**config.mk**
```make
export PLATFORM = ihp-sg13g2
export DESIGN_NAME = axis_pattern_gen
export DESIGN_NICKNAME = d
export VERILOG_FILES = /design/src/rtl/lcd_pkg.sv /design/src/rtl/axis_pattern_pixel.sv /design/src/rtl/axis_pattern_gen.sv
export SDC_FILE = /design/constraint.sdc
export NUM_CORES = 1
export LEC_CHECK = 0
export BUFFER_PORTS_ARGS = -buffer_cell sg13g2_buf_2
export CAP_MARGIN = 20
export CORE_MARGIN = 25
export CORE_UTILIZATION = 30
export DETAILED_ROUTE_END_ITERATION = 8
export GPL_TIMING_DRIVEN = 0
export PLACE_DENSITY = 0.55
export SETUP_SLACK_MARGIN = 0.05
export SKIP_CTS_REPAIR_TIMING = 1
export SLEW_MARGIN = 20
export SYNTH_ARGS = -nofsm -noshare
export SYNTH_HDL_FRONTEND = slang
export SYNTH_SLANG_ARGS = --single-unit
```
**constraint.sdc**
```tcl
create_clock -name clk -period 2.7 [get_ports clk]
set_clock_uncertainty 0.2 [all_clocks]
set_input_delay 0.27 -clock clk [delete_from_list [all_inputs] [get_ports clk]]
set_output_delay 0.27 -clock clk [all_outputs]
set_load 0.05 [all_outputs]
```
**src/rtl/lcd_pkg.sv**
```systemverilog
// Shared encodings for the AXI-Stream test-pattern generator: FSM states,
// pattern modes and the eight colour-bar constants.
package lcd_pkg;

  typedef enum logic [1:0] {
    ST_IDLE   = 2'd0,
    ST_ACTIVE = 2'd1,
    ST_GAP    = 2'd2
  } state_e;

  typedef enum logic [1:0] {
    MODE_COUNTER = 2'd0,
    MODE_BARS    = 2'd1,
    MODE_CHECK   = 2'd2,
    MODE_SOLID   = 2'd3
  } mode_e;

  localparam logic [23:0] BAR_WHITE   = 24'hFFFFFF;
  localparam logic [23:0] BAR_YELLOW  = 24'hFFFF00;
  localparam logic [23:0] BAR_CYAN    = 24'h00FFFF;
  localparam logic [23:0] BAR_GREEN   = 24'h00FF00;
  localparam logic [23:0] BAR_MAGENTA = 24'hFF00FF;
  localparam logic [23:0] BAR_RED     = 24'hFF0000;
  localparam logic [23:0] BAR_BLUE    = 24'h0000FF;
  localparam logic [23:0] BAR_BLACK   = 24'h000000;

  function automatic logic [23:0] bar_colour(input logic [2:0] idx);
    case (idx)
      3'd0:    return BAR_WHITE;
      3'd1:    return BAR_YELLOW;
      3'd2:    return BAR_CYAN;
      3'd3:    return BAR_GREEN;
      3'd4:    return BAR_MAGENTA;
      3'd5:    return BAR_RED;
      3'd6:    return BAR_BLUE;
      default: return BAR_BLACK;
    endcase
  endfunction

endpackage

```
**src/rtl/axis_pattern_pixel.sv**
```systemverilog
// Combinational pixel generator: maps (x, y) and the frame's latched
// mode/colour to either a linear pixel index or a 24-bit RGB value.
module axis_pattern_pixel
  import lcd_pkg::*;
#(
  parameter int DATA_W     = 32,
  parameter int H_ACTIVE   = 480,
  parameter int CHECK_LOG2 = 4,
  parameter int XW         = 9,
  parameter int YW         = 9
) (
  input  logic [XW-1:0]     x,
  input  logic [YW-1:0]     y,
  input  mode_e             mode,
  input  logic [23:0]       rgb,
  output logic [DATA_W-1:0] pix
);

  localparam int LW    = XW + YW;
  // The last bar absorbs the remainder, so the index is clamped to 7.
  localparam int BAR_W = (H_ACTIVE >= 8) ? H_ACTIVE / 8 : 1;

  logic [LW-1:0] lin;
  logic [31:0]   bar_raw;
  logic [2:0]    bar_idx;
  logic [XW-1:0] x_sq;
  logic [YW-1:0] y_sq;
  logic [23:0]   colour;

  always_comb begin
    lin     = LW'(y) * LW'(H_ACTIVE) + LW'(x);
    bar_raw = 32'(x) / 32'(BAR_W);
    bar_idx = (bar_raw > 32'd7) ? 3'd7 : bar_raw[2:0];
    x_sq    = x >> CHECK_LOG2;
    y_sq    = y >> CHECK_LOG2;
    case (mode)
      MODE_BARS:  colour = bar_colour(bar_idx);
      MODE_CHECK: colour = (x_sq[0] ^ y_sq[0]) ? 24'h000000 : 24'hFFFFFF;
      default:    colour = rgb;
    endcase
    pix = (mode == MODE_COUNTER) ? DATA_W'(lin) : DATA_W'(colour);
  end

endmodule

```
**src/rtl/axis_pattern_gen.sv**
```systemverilog
// AXI-Stream video test-pattern source: emits H_ACTIVE x V_ACTIVE frames with
// tuser on the first pixel, tlast per line and optional idle gaps between lines.
module axis_pattern_gen
  import lcd_pkg::*;
#(
  parameter int DATA_W     = 32,
  parameter int H_ACTIVE   = 480,
  parameter int V_ACTIVE   = 272,
  parameter int LINE_GAP   = 0,
  parameter int CHECK_LOG2 = 4
) (
  input  logic              clk,
  input  logic              rst,
  input  logic              enable,
  input  logic [1:0]        mode,
  input  logic [23:0]       solid_rgb,
  output logic [DATA_W-1:0] axis_tdata,
  output logic              axis_tvalid,
  input  logic              axis_tready,
  output logic              axis_tuser,
  output logic              axis_tlast,
  output logic [15:0]       frame_cnt,
  output logic              busy
);

  localparam int XW = (H_ACTIVE > 1) ? $clog2(H_ACTIVE) : 1;
  localparam int YW = (V_ACTIVE > 1) ? $clog2(V_ACTIVE) : 1;
  localparam int GW = (LINE_GAP > 1) ? $clog2(LINE_GAP) : 1;

  state_e            state_q, state_d;
  logic [XW-1:0]     x_q, x_d;
  logic [YW-1:0]     y_q, y_d;
  mode_e             mode_q, mode_d;
  logic [23:0]       rgb_q, rgb_d;
  logic [GW-1:0]     gap_q, gap_d;
  logic [15:0]       frame_cnt_q, frame_cnt_d;
  logic              tvalid_q, tvalid_d;
  logic [DATA_W-1:0] tdata_q, tdata_d;
  logic              tuser_q, tuser_d;
  logic              tlast_q, tlast_d;
  logic              busy_q, busy_d;
  logic [DATA_W-1:0] pix;

  logic xfer, last_x, last_y, line_done, frame_done, start;

  assign xfer       = tvalid_q && axis_tready;
  assign last_x     = (x_q == XW'(H_ACTIVE - 1));
  assign last_y     = (y_q == YW'(V_ACTIVE - 1));
  assign line_done  = xfer && last_x;
  assign frame_done = line_done && last_y;
  // A frame starts when pixel (0,0) is about to be loaded; mode/colour latch here.
  assign start      = ((state_q == ST_IDLE) && enable) || frame_done;

  always_ff @(posedge clk or posedge rst) begin
    if (rst) state_q <= ST_IDLE;
    else     state_q <= state_d;
  end

  always_comb begin
    state_d = state_q;
    case (state_q)
      ST_IDLE:   if (enable) state_d = ST_ACTIVE;
      ST_ACTIVE: if (line_done) begin
        if (frame_done && !enable) state_d = ST_IDLE;
        else if (LINE_GAP > 0)     state_d = ST_GAP;
      end
      ST_GAP:    if (gap_q == GW'(LINE_GAP - 1)) state_d = ST_ACTIVE;
      default:   state_d = ST_IDLE;
    endcase
  end

  always_comb begin
    x_d         = x_q;
    y_d         = y_q;
    mode_d      = mode_q;
    rgb_d       = rgb_q;
    gap_d       = '0;
    frame_cnt_d = frame_cnt_q;
    if (line_done) begin
      x_d = '0;
      y_d = last_y ? '0 : y_q + 1'b1;
      if (last_y) frame_cnt_d = frame_cnt_q + 16'd1;
    end else if (xfer) begin
      x_d = x_q + 1'b1;
    end
    if (start) begin
      mode_d = mode_e'(mode);
      rgb_d  = solid_rgb;
    end
    if (state_q == ST_GAP) gap_d = gap_q + 1'b1;
  end

  axis_pattern_pixel #(
    .DATA_W    (DATA_W),
    .H_ACTIVE  (H_ACTIVE),
    .CHECK_LOG2(CHECK_LOG2),
    .XW        (XW),
    .YW        (YW)
  ) u_pixel (
    .x   (x_d),
    .y   (y_d),
    .mode(mode_d),
    .rgb (rgb_d),
    .pix (pix)
  );

  // Outputs are computed from next-state values so every port comes from a flop.
  always_comb begin
    tvalid_d = (state_d == ST_ACTIVE);
    tdata_d  = tvalid_d ? pix : tdata_q;
    tuser_d  = tvalid_d && (x_d == '0) && (y_d == '0);
    tlast_d  = tvalid_d && (x_d == XW'(H_ACTIVE - 1));
    busy_d   = (state_d != ST_IDLE);
  end

  always_ff @(posedge clk or posedge rst) begin
    if (rst) begin
      x_q         <= '0;
      y_q         <= '0;
      mode_q      <= MODE_COUNTER;
      rgb_q       <= '0;
      gap_q       <= '0;
      frame_cnt_q <= '0;
      tvalid_q    <= 1'b0;
      tdata_q     <= '0;
      tuser_q     <= 1'b0;
      tlast_q     <= 1'b0;
      busy_q      <= 1'b0;
    end else begin
      x_q         <= x_d;
      y_q         <= y_d;
      mode_q      <= mode_d;
      rgb_q       <= rgb_d;
      gap_q       <= gap_d;
      frame_cnt_q <= frame_cnt_d;
      tvalid_q    <= tvalid_d;
      tdata_q     <= tdata_d;
      tuser_q     <= tuser_d;
      tlast_q     <= tlast_d;
      busy_q      <= busy_d;
    end
  end

  assign axis_tdata  = tdata_q;
  assign axis_tvalid = tvalid_q;
  assign axis_tuser  = tuser_q;
  assign axis_tlast  = tlast_q;
  assign frame_cnt   = frame_cnt_q;
  assign busy        = busy_q;

endmodule

```
==> impl_results.md, run 1 <==
* Synth Register Bits at 89
* PwrDens at 321 nW/um^2
* Clk pwr share at 26.9%
* Worst Setup End Kind: register
* Setup ws final at -305 ps
* Worst hold path type: input port to register
* Max-fanout violation count at 1
* Wire length on Metal2 at 15900 um
* Failing checks: max-fanout violations, negative setup slack
* Largest net degree at the start of global routing at 17
* Pins Over Slew Limit at 0
* Netlist Area Pre-Place at 11700 um^2
* Pwr Total at 0.00499 W
* Relative slew slack at 86.6%
* Die X at 247 um
* Hold path endpoint: rgb_q[9]$_DFF_PP0_
* Post-synth top area share at 37.3%
* Drt first pass iters at 5
* Max_cap viols at 0
* # Taps at 0
* Drc violations at 0
* Biggest area consumer among synthesized cells: dfrbpq_1
* H-tree Lvls at 4
* Hold wc startpoint: solid_rgb[9]
* FMAX at 0.333 GHz
* Avg Inst Size Synth at 14.7 um^2
* Starting DRC count in detailed routing at 552
* Reg2reg start: x_q[4]$_DFF_PP0_
* WS Path Type: register to register
* CTS sink cnt at 89
* Worst R2R End: axis_tdata[15]$_DFFE_PP0P_
* Most common cell in the netlist: dfrbpq_1
* Cts bufs inserted at 17
* Comb pwr share at 27.6%
* Static leakage at 1500 nW
* First-pass GRT wire length at 44300 um
* Hold Path Depth at 4
* Diodes inserted at 0
* Die ar. at 61200 um^2
* GRT Residual Overflow at 0
* Num rows at 51
* Minimum clock period at 3000 ps
* Reg2reg path depth at 20
* Initial core utilization at 30.8%
* Status: complete, but fails checks
* Metal4 wire length at 1530 um
* Final hold vios at 0
* WL Metal3 at 13800 um
* Hpwl dp at 23400 um
* Via density at 6.24
* Port Buffer Count at 73
* Switching portion of total power at 27.2%
* Post-synthesis cell count at 793
* Final wirelength at 31300 um
* Root Buffer: buf_8
* Peak supply drop at 9210 uV
* Sequential-to-total area share from yosys stat at 37.3%
* CP Launch Type: register
* Worst-margin pin slew at 335 ps
* CTS tree: done
* Pre-CTS setup slack at -871 ps
* ANT nets after route at 0
* Setup-failing EPs final at 7
* Top_reg_cell synth: dfrbpq_1
* Initial antenna violation count at 0
* Nets at 1127
* # fillers at 2395
* Fin cells at 1102
* Share of layout cells above drive strength 1 at 18.7%
* Commonest cells post-synth: dfrbpq_1, nand2_1, a21oi_1
* Internal power at 0.00363 W
* Final Wtd Congestion at 0.493
* Crit path DAT at 2970 ps
* Vias post-DR at 6874
* WL/cell at 28.4 um
* Placed Cells at 934
* Die Ht at 247 um
* Core ar. at 37900 um^2
* Fin crit share at 111%
* CTS clock-pin slew for the worst setup and hold paths at 30 ps
* Vias in the first global route at 6329
* Synth cell types at 44
* R2r setup slk at -300 ps
* Sw Pwr at 0.00135 W
* GR Util All Layers at 6.29%
* Yosys warning count at 1
* Deepest clock path buffer count at 2
* Synth top area cells: dfrbpq_1, xnor2_1, mux2_1, nand2_1, a21oi_1
* Worst endpoint required time at 2660 ps
* Area growth syn-to-layout at 32.9%
* Share of power burned in registers at 45.5%
* Unrepaired setup endpoints after global routing: yes
* Worst-path fanout max at 8
* IO Count at 82
* Clock Latency Late Sink at 310 ps
per-stage QoR:
step	util [%]	hold slack [ps]	instance area [um^2]	setup TNS, ps
floorplan	-	93.3	11800	-259
global placement	32.7	71.3	12400	-38940
detailed placement	33.9	72.4	12900	-15850
CTS	36.0	-59.6	13600	-16100
global route	40.9	38.4	15500	-2480
finish	40.9	39.2	15500	-1230
state kept, by name, indices dropped and copies added, names as in the netlist, 2 cells and up:
name,flops
frame_cnt,16
y_q,9
mode_q,2
x_q,9
axis_tdata,24
rgb_q,24
how the worst max path moves through the flow:
stage | from | to | slack (ps) | depth (start not counted)
after floorplan | state_q[0]$_DFF_PP0_ | axis_tdata[16]$_DFFE_PP0P_ | -120 | 16
after global placement | axis_tready | axis_tdata[15]$_DFFE_PP0P_ | -540 | 14
after detailed placement | x_q[7]$_DFF_PP0_ | axis_tdata[11]$_DFFE_PP0P_ | -870 | 21
after CTS | x_q[7]$_DFF_PP0_ | axis_tdata[11]$_DFFE_PP0P_ | -890 | 21
after global routing | state_q[0]$_DFF_PP0_ | axis_tdata[15]$_DFFE_PP0P_ | -460 | 20
final | x_q[4]$_DFF_PP0_ | axis_tdata[15]$_DFFE_PP0P_ | -300 | 20
logic make-up after synthesis:
group	count (synthesis)	share of synthesized area (%)
flops	89	37.3
xor+xnor	64	7.95
other cells	1	0.0621
mux	34	5.29
simple gates	287	21.8
buf+inv	118	9.05
compound gates	200	18.5
power groups by stage:
stage / Combinational [W] / Clock [W] / Sequential, W
4_1_cts: 0.00119 / 0.00137 / 0.00226
5_1_grt: 0.00148 / 0.00142 / 0.00229
6_report: 0.00138 / 0.00134 / 0.00227
3_5_place_dp: 0.00119 / 0 / 0.00228
3_3_place_gp: 0.00115 / 0 / 0.00228
2_1_floorplan: 0.000558 / 0 / 0.00253
cell type report:
class                   count  area [um^2]  share of cell area [%]
multi-input cells         585         6390                    41.1
flip-flops and latches     89         4360                    28.1
repair buffers            278         2720                    17.5
plain buffers              82         1010                    6.47
clock buffers              17          749                    4.82
inverters                  35          207                    1.33
tie cells                   9         65.3                   0.421
clock inverters             7         38.1                   0.245
layout by cell type (no fill, tap or decap), types with 35 or more instances in the layout:
cell / Yosys / layout
a21oi_1: 61 / 56
a221oi_1: 36 / 36
buf_1: 52 / 193
buf_2: 10 / 94
dfrbpq_1: 89 / 87
inv_1: 30 / 37
nand2_1: 81 / 77
nand3_1: 35 / 35
nor2_1: 48 / 43
o21ai_1: 54 / 54
xnor2_1: 51 / 51
critical path, stage by stage (launching register included):
cell and delay, ps:
dfrbpq_2 200, buf_8 80, buf_16 70, nand3_1 110, buf_8 120, nor4_2 140
buf_2 140, buf_1 90, nand4_1 140, and3_1 140, xnor2_1 180, a221oi_1 200
buf_1 110, a21oi_1 40, a221oi_1 160, buf_4 140, buf_1 90, mux2_2 180
and2_2 100, xnor2_1 100, a221oi_1 150
metal layers:
layer,GRT usage (%),vias to the layer above,share of wire [%]
Metal4,0.134,8,4.9
Metal2,15.4,3151,51
Metal1,-,3451,-
Metal3,10.2,264,44
Metal5,0,-,0.093
No activity file was read; power rests on OpenSTA's default activity.
==> run 2: changes to the inputs <==
--- a/config.mk
+++ b/config.mk
@@ -7,11 +7,11 @@
 export LEC_CHECK = 0
 export BUFFER_PORTS_ARGS = -buffer_cell sg13g2_buf_2
 export CAP_MARGIN = 20
-export CORE_MARGIN = 25
-export CORE_UTILIZATION = 30
+export CORE_MARGIN = 20
+export CORE_UTILIZATION = 54
 export DETAILED_ROUTE_END_ITERATION = 8
 export GPL_TIMING_DRIVEN = 0
-export PLACE_DENSITY = 0.55
+export PLACE_DENSITY = 0.86
 export SETUP_SLACK_MARGIN = 0.05
 export SKIP_CTS_REPAIR_TIMING = 1
 export SLEW_MARGIN = 20
==> impl_results.md, run 2 (synthesized netlist as in run 1, its figures left out) <==
* Unrepaired setup endpoints after global routing: yes
* Status: complete, but fails checks
* PwrDens at 337 nW/um^2
* Nets at 1084
* Initial antenna violation count at 0
* Die Ht at 187 um
* Diodes inserted at 0
* Final wirelength at 35300 um
* Highest-delay cell along the critical path: a221oi_1
* Worst-margin pin slew at 370 ps
* Static leakage at 517 nW
* Port Buffer Count at 73
* Hpwl dp at 21100 um
* Clock Latency Late Sink at 300 ps
* Cts bufs inserted at 17
* Num rows at 38
* CTS tree: done
* First-pass GRT wire length at 42400 um
* ANT nets after route at 0
* Deepest clock path buffer count at 2
* Fin crit share at 123%
* WS Path Type: register to register
* H-tree Lvls at 4
* Worst hold path type: input port to register
* Most frequent cells in the layout: buf_1, buf_2, dfrbpq_1, nand2_1, a21oi_1
* FMAX at 0.302 GHz
* Via density at 7.33
* Vias in the first global route at 6360
* Fin area at 15100 um^2
* Final core utilization at 71.4%
* Final Wtd Congestion at 0.502
* Reg2reg path depth at 19
* Max_cap viols at 0
* Setup ws final at -616 ps
* Setup-failing EPs final at 9
* Max-fanout violation count at 1
* GR Util Metal3 at 15.7%
* CTS sink cnt at 89
* Relative slew slack at 85.2%
* Setup TNS at -3060 ps
* Critical path, cell by cell: buf_2 > buf_8 > nand3_1 > buf_4 > nor4_2 > buf_2 > buf_1 > nand4_1 > and3_1 > xnor2_1 > o21ai_1 > a221oi_1 > a221oi_1 > buf_4 > a221oi_1 > xor2_1 > buf_1 > a221oi_1 > a221oi_1
* GRT Residual Overflow at 0
* IO Count at 82
* Drc violations at 0
* Starting DRC count in detailed routing at 984
* Failing checks: max-fanout violations, negative setup slack
* Minimum clock period at 3320 ps
* CP Launch Type: register
* Metal2 Use GR at 27.3%
* Vias post-DR at 7760
* GR Util All Layers at 10.5%
* Max incr delay on CP at 280 ps
* Worst Setup End Kind: register
* Crit path to: axis_tdata[16]$_DFFE_PP0P_
* Grt Metal4 use at 0.389%
* R2r setup slk at -620 ps
* Final hold vios at 0
* Post-place instance area at 12900 um^2
* CP delay by family, top: compound AO/OA/AOI/OAI gates
* Worst endpoint required time at 2650 ps
* Initial core utilization at 55.4%
* # fillers at 862
* CTS clock-pin slew for the worst setup and hold paths at 30 ps
* Area growth syn-to-layout at 28.8%
* Placed Cells at 934
* Largest net degree at the start of global routing at 17
* Crit. path cell count at 19
* Share of layout cells above drive strength 1 at 19.3%
* Worst-path fanout max at 8
* Hold Path Depth at 2
* Core ar. at 21100 um^2
* Drt first pass iters at 5
* Worst R2R End: axis_tdata[16]$_DFFE_PP0P_
* Commonest non-fill, non-tap cell in the layout: buf_1
* Pins Over Slew Limit at 0
* Root Buffer: buf_8
* Critical path buffers and inverters at 7
* CP dominant cell by count: a221oi_1
* Crit path DAT at 3270 ps
* # Taps at 0
* GRT busiest layer: Metal2
* Die ar. at 35000 um^2
* Reg2reg start: x_q[4]$_DFF_PP0_
* Worst setup startpoint: x_q[4]$_DFF_PP0_
* Peak supply drop at 12100 uV
* Fin cells at 1059
* Die X at 187 um
* WL/cell at 33.3 um
* Pwr Total at 0.00508 W
[run 2: cell count changes in the layout (fill, tap and decap cells not counted), sizes merged]
cell,previous run,this run
buf,352,314
dlygate4sd3,24,19
[run 2: final cells by class]
type	instances	area, um^2	share of cell area [%]
tie cells	9	65.3	0.434
flip-flops and latches	89	4360	29.0
inverters	35	209	1.39
repair buffers	235	2310	15.4
multi-input cells	585	6370	42.3
clock inverters	7	38.1	0.253
plain buffers	82	947	6.29
clock buffers	17	749	4.98
[run 2: worst min path at each step]
stage / slack (ps) / startpoint / end
final: 4 / solid_rgb[17] / rgb_q[17]$_DFF_PP0_
after global routing: -0.4 / solid_rgb[17] / rgb_q[17]$_DFF_PP0_
after CTS: -30 / solid_rgb[18] / rgb_q[18]$_DFF_PP0_
after detailed placement: 80 / frame_cnt[0]$_DFFE_PP0P_ / frame_cnt[0]$_DFFE_PP0P_
after global placement: 70 / frame_cnt[15]$_DFFE_PP0P_ / frame_cnt[15]$_DFFE_PP0P_
after floorplan: 90 / rgb_q[9]$_DFF_PP0_ / rgb_q[9]$_DFF_PP0_
[run 2: metrics by stage]
step / hold WS (ps) / setup slack [ps]
after detailed placement: 79.5 / -790
after floorplan: 93.3 / -124
after CTS: -34.7 / -785
final: 3.70 / -616
after global routing: -0.390 / -743
after global placement: 69.7 / -421
[run 2: power breakdown]
part | internal, W | switching (W) | total [W]
Clock | 0.000895 | 0.000462 | 0.00136
Combinational | 0.000530 | 0.000899 | 0.00143
Sequential | 0.00218 | 0.000113 | 0.00229
[run 2: worst reg2reg max path: stages (launching register included)]
cell and delay [ps]:
dfrbpq_1 180, buf_2 100, buf_8 90, nand3_1 100, buf_4 120, nor4_2 130, buf_2 160, buf_1 100
nand4_1 170, and3_1 150, xnor2_1 270, o21ai_1 190, a221oi_1 280, a221oi_1 150, buf_4 120, a221oi_1 170
xor2_1 190, buf_1 120, a221oi_1 80, a221oi_1 100
[run 2: layer usage]
layer,vias up,wire (um)
Metal4,50,6170
Metal3,798,13000
Metal2,3550,15900
Metal5,-,245
Metal1,3362,-
==> run 3: changes to the inputs <==
--- a/config.mk
+++ b/config.mk
@@ -8,10 +8,10 @@
 export BUFFER_PORTS_ARGS = -buffer_cell sg13g2_buf_2
 export CAP_MARGIN = 20
 export CORE_MARGIN = 20
-export CORE_UTILIZATION = 54
+export CORE_UTILIZATION = 60
 export DETAILED_ROUTE_END_ITERATION = 8
 export GPL_TIMING_DRIVEN = 0
-export PLACE_DENSITY = 0.86
+export PLACE_DENSITY = 0.9
 export SETUP_SLACK_MARGIN = 0.05
 export SKIP_CTS_REPAIR_TIMING = 1
 export SLEW_MARGIN = 20
==> constraint.sdc (replaced) <==
create_clock -name clk -period 3.7 [get_ports clk]
set_clock_uncertainty 0.2 [all_clocks]
set_input_delay 0.37 -clock clk [delete_from_list [all_inputs] [get_ports clk]]
set_output_delay 0.37 -clock clk [all_outputs]
set_load 0.05 [all_outputs]
==> impl_results.md, run 3 (synthesized netlist as in run 1, its figures left out) <==
* Die Ht at 180 um
* WL/cell at 30.2 um
* Initial core utilization at 61.7%
* Relative slew slack at 82.9%
* Worst endpoint required time at 3640 ps
* Nets at 988
* Final Wtd Congestion at 0.485
* Worst hold path type: input port to register
* Clock Latency Late Sink at 290 ps
* FMAX at 0.288 GHz
* Root Buffer: buf_8
* # fillers at 797
* Num rows at 36
* Status: complete, but fails checks
* CTS clock-pin slew for the worst setup and hold paths at 30 ps
* WHS at 82.4 ps
* Core ar. at 18900 um^2
* Cts bufs inserted at 17
* Final hold vios at 0
* # Taps at 0
* Initial antenna violation count at 0
* Vias in the first global route at 6398
* Largest net degree at the start of global routing at 17
* Minimum clock period at 3470 ps
* Starting DRC count in detailed routing at 565
* Drt first pass iters at 5
* Area growth syn-to-layout at 17.0%
* Drc violations at 0
* WS Path Type: register to register
* PwrDens at 257 nW/um^2
* Hpwl dp at 21600 um
* IO Count at 82
* Worst-path fanout max at 8
* Register area at 4360 um^2
* CTS tree: done
* Worst Setup End Kind: register
* Share of layout cells above drive strength 1 at 14.7%
* GR Util All Layers at 12.1%
* Die X at 180 um
* Deepest clock path buffer count at 2
* Via density at 7.15
* Pins Over Slew Limit at 0
* Peak supply drop at 7420 uV
* Multi-input gate area at 6270 um^2
* CP Launch Type: register
* Max_cap viols at 0
* GRT Residual Overflow at 0
* Setup-failing EPs final at 0
* H-tree Lvls at 4
* Failing checks: max-fanout violations
* Setup TNS at 0 ps
* ANT nets after route at 0
* Unrepaired setup endpoints after global routing: no
* Most frequent cells in the layout: buf_1, dfrbpq_1, buf_2, nand2_1, a21oi_1
* Static leakage at 438 nW
* Commonest non-fill, non-tap cell in the layout: buf_1
* Max-fanout violation count at 1
* CTS sink cnt at 89
* Diodes inserted at 0
* Die ar. at 32300 um^2
* Worst-margin pin slew at 428 ps
* Vias post-DR at 6889
* Final wirelength at 29100 um
* First-pass GRT wire length at 44400 um
* Crit path DAT at 3410 ps
* Fin crit share at 93.8%
* R2r setup slk at 230 ps
* Port Buffer Count at 73
-- run 3: cell count changes in the layout (fill, tap and decap cells not counted), moves of 6 or more --
cell / previous run / this run
buf_2: 99 / 83
buf_1: 155 / 116
buf_8: 26 / 10
dlygate4sd3_1: 19 / 0
nor2_2: 10 / 4
nor2_1: 42 / 48
-- run 3: worst max-delay path, cell delays in order, from the launching register on --
cell and delay (ps):
dfrbpq_1 210, buf_8 100, and4_2 210, buf_8 90
buf_1 160, nand4_1 170, buf_4 130, buf_4 80
buf_1 170, o21ai_1 150, xnor2_1 120, xnor2_1 230
buf_1 150, nor2_1 60, a221oi_1 220, a221oi_1 140
buf_4 130, a221oi_1 170, xor2_1 200, xnor2_1 90
a221oi_1 140
-- run 3: worst paths after layout --
kind,from,endpoint,depth (start not counted)
max in group asynchronous,rst,axis_tdata[4]$_DFFE_PP0P_,7
min in group asynchronous,rst,y_q[8]$_DFF_PP0_,3
max reg2reg,state_q[0]$_DFF_PP0_,axis_tdata[15]$_DFFE_PP0P_,20
max,state_q[0]$_DFF_PP0_,axis_tdata[15]$_DFFE_PP0P_,20
min reg2reg,frame_cnt[8]$_DFFE_PP0P_,frame_cnt[8]$_DFFE_PP0P_,1
min,solid_rgb[0],rgb_q[0]$_DFF_PP0_,2
-- run 3: per-layer routing --
layer | routed length, um | GRT usage (%) | vias to the layer above
Metal1 | - | - | 3187
Metal2 | 13900 | 31.2 | 3124
Metal3 | 12100 | 17.6 | 560
Metal4 | 3090 | 1.18 | 18
Metal5 | 74 | 0 | -
-- run 3: cell type report --
cell class              count  share of cell area, %
plain buffers              83                   6.25
clock buffers              17                   5.48
clock inverters             7                  0.279
inverters                  35                   1.49
multi-input cells         585                   45.8
flip-flops and latches     89                   31.9
tie cells                   9                  0.478
repair buffers            138                   8.34
-- run 3: power by group --
part | switching (W) | internal (W)
registers | 0.0000697 | 0.00159
clock network | 0.000326 | 0.000652
logic | 0.000587 | 0.000296
-- run 3: metrics by stage --
step,util [%],power (W),setup WS [ps],cell area (um^2),cells
after floorplan,-,0.00225,853,11800,801
after global placement,65.5,0.00247,424,12400,874
after detailed placement,67.8,0.00252,117,12800,934
after CTS,72.0,0.00351,178,13600,958
after global routing,72.2,0.00363,72.3,13700,963
final,72.2,0.00352,228,13700,963
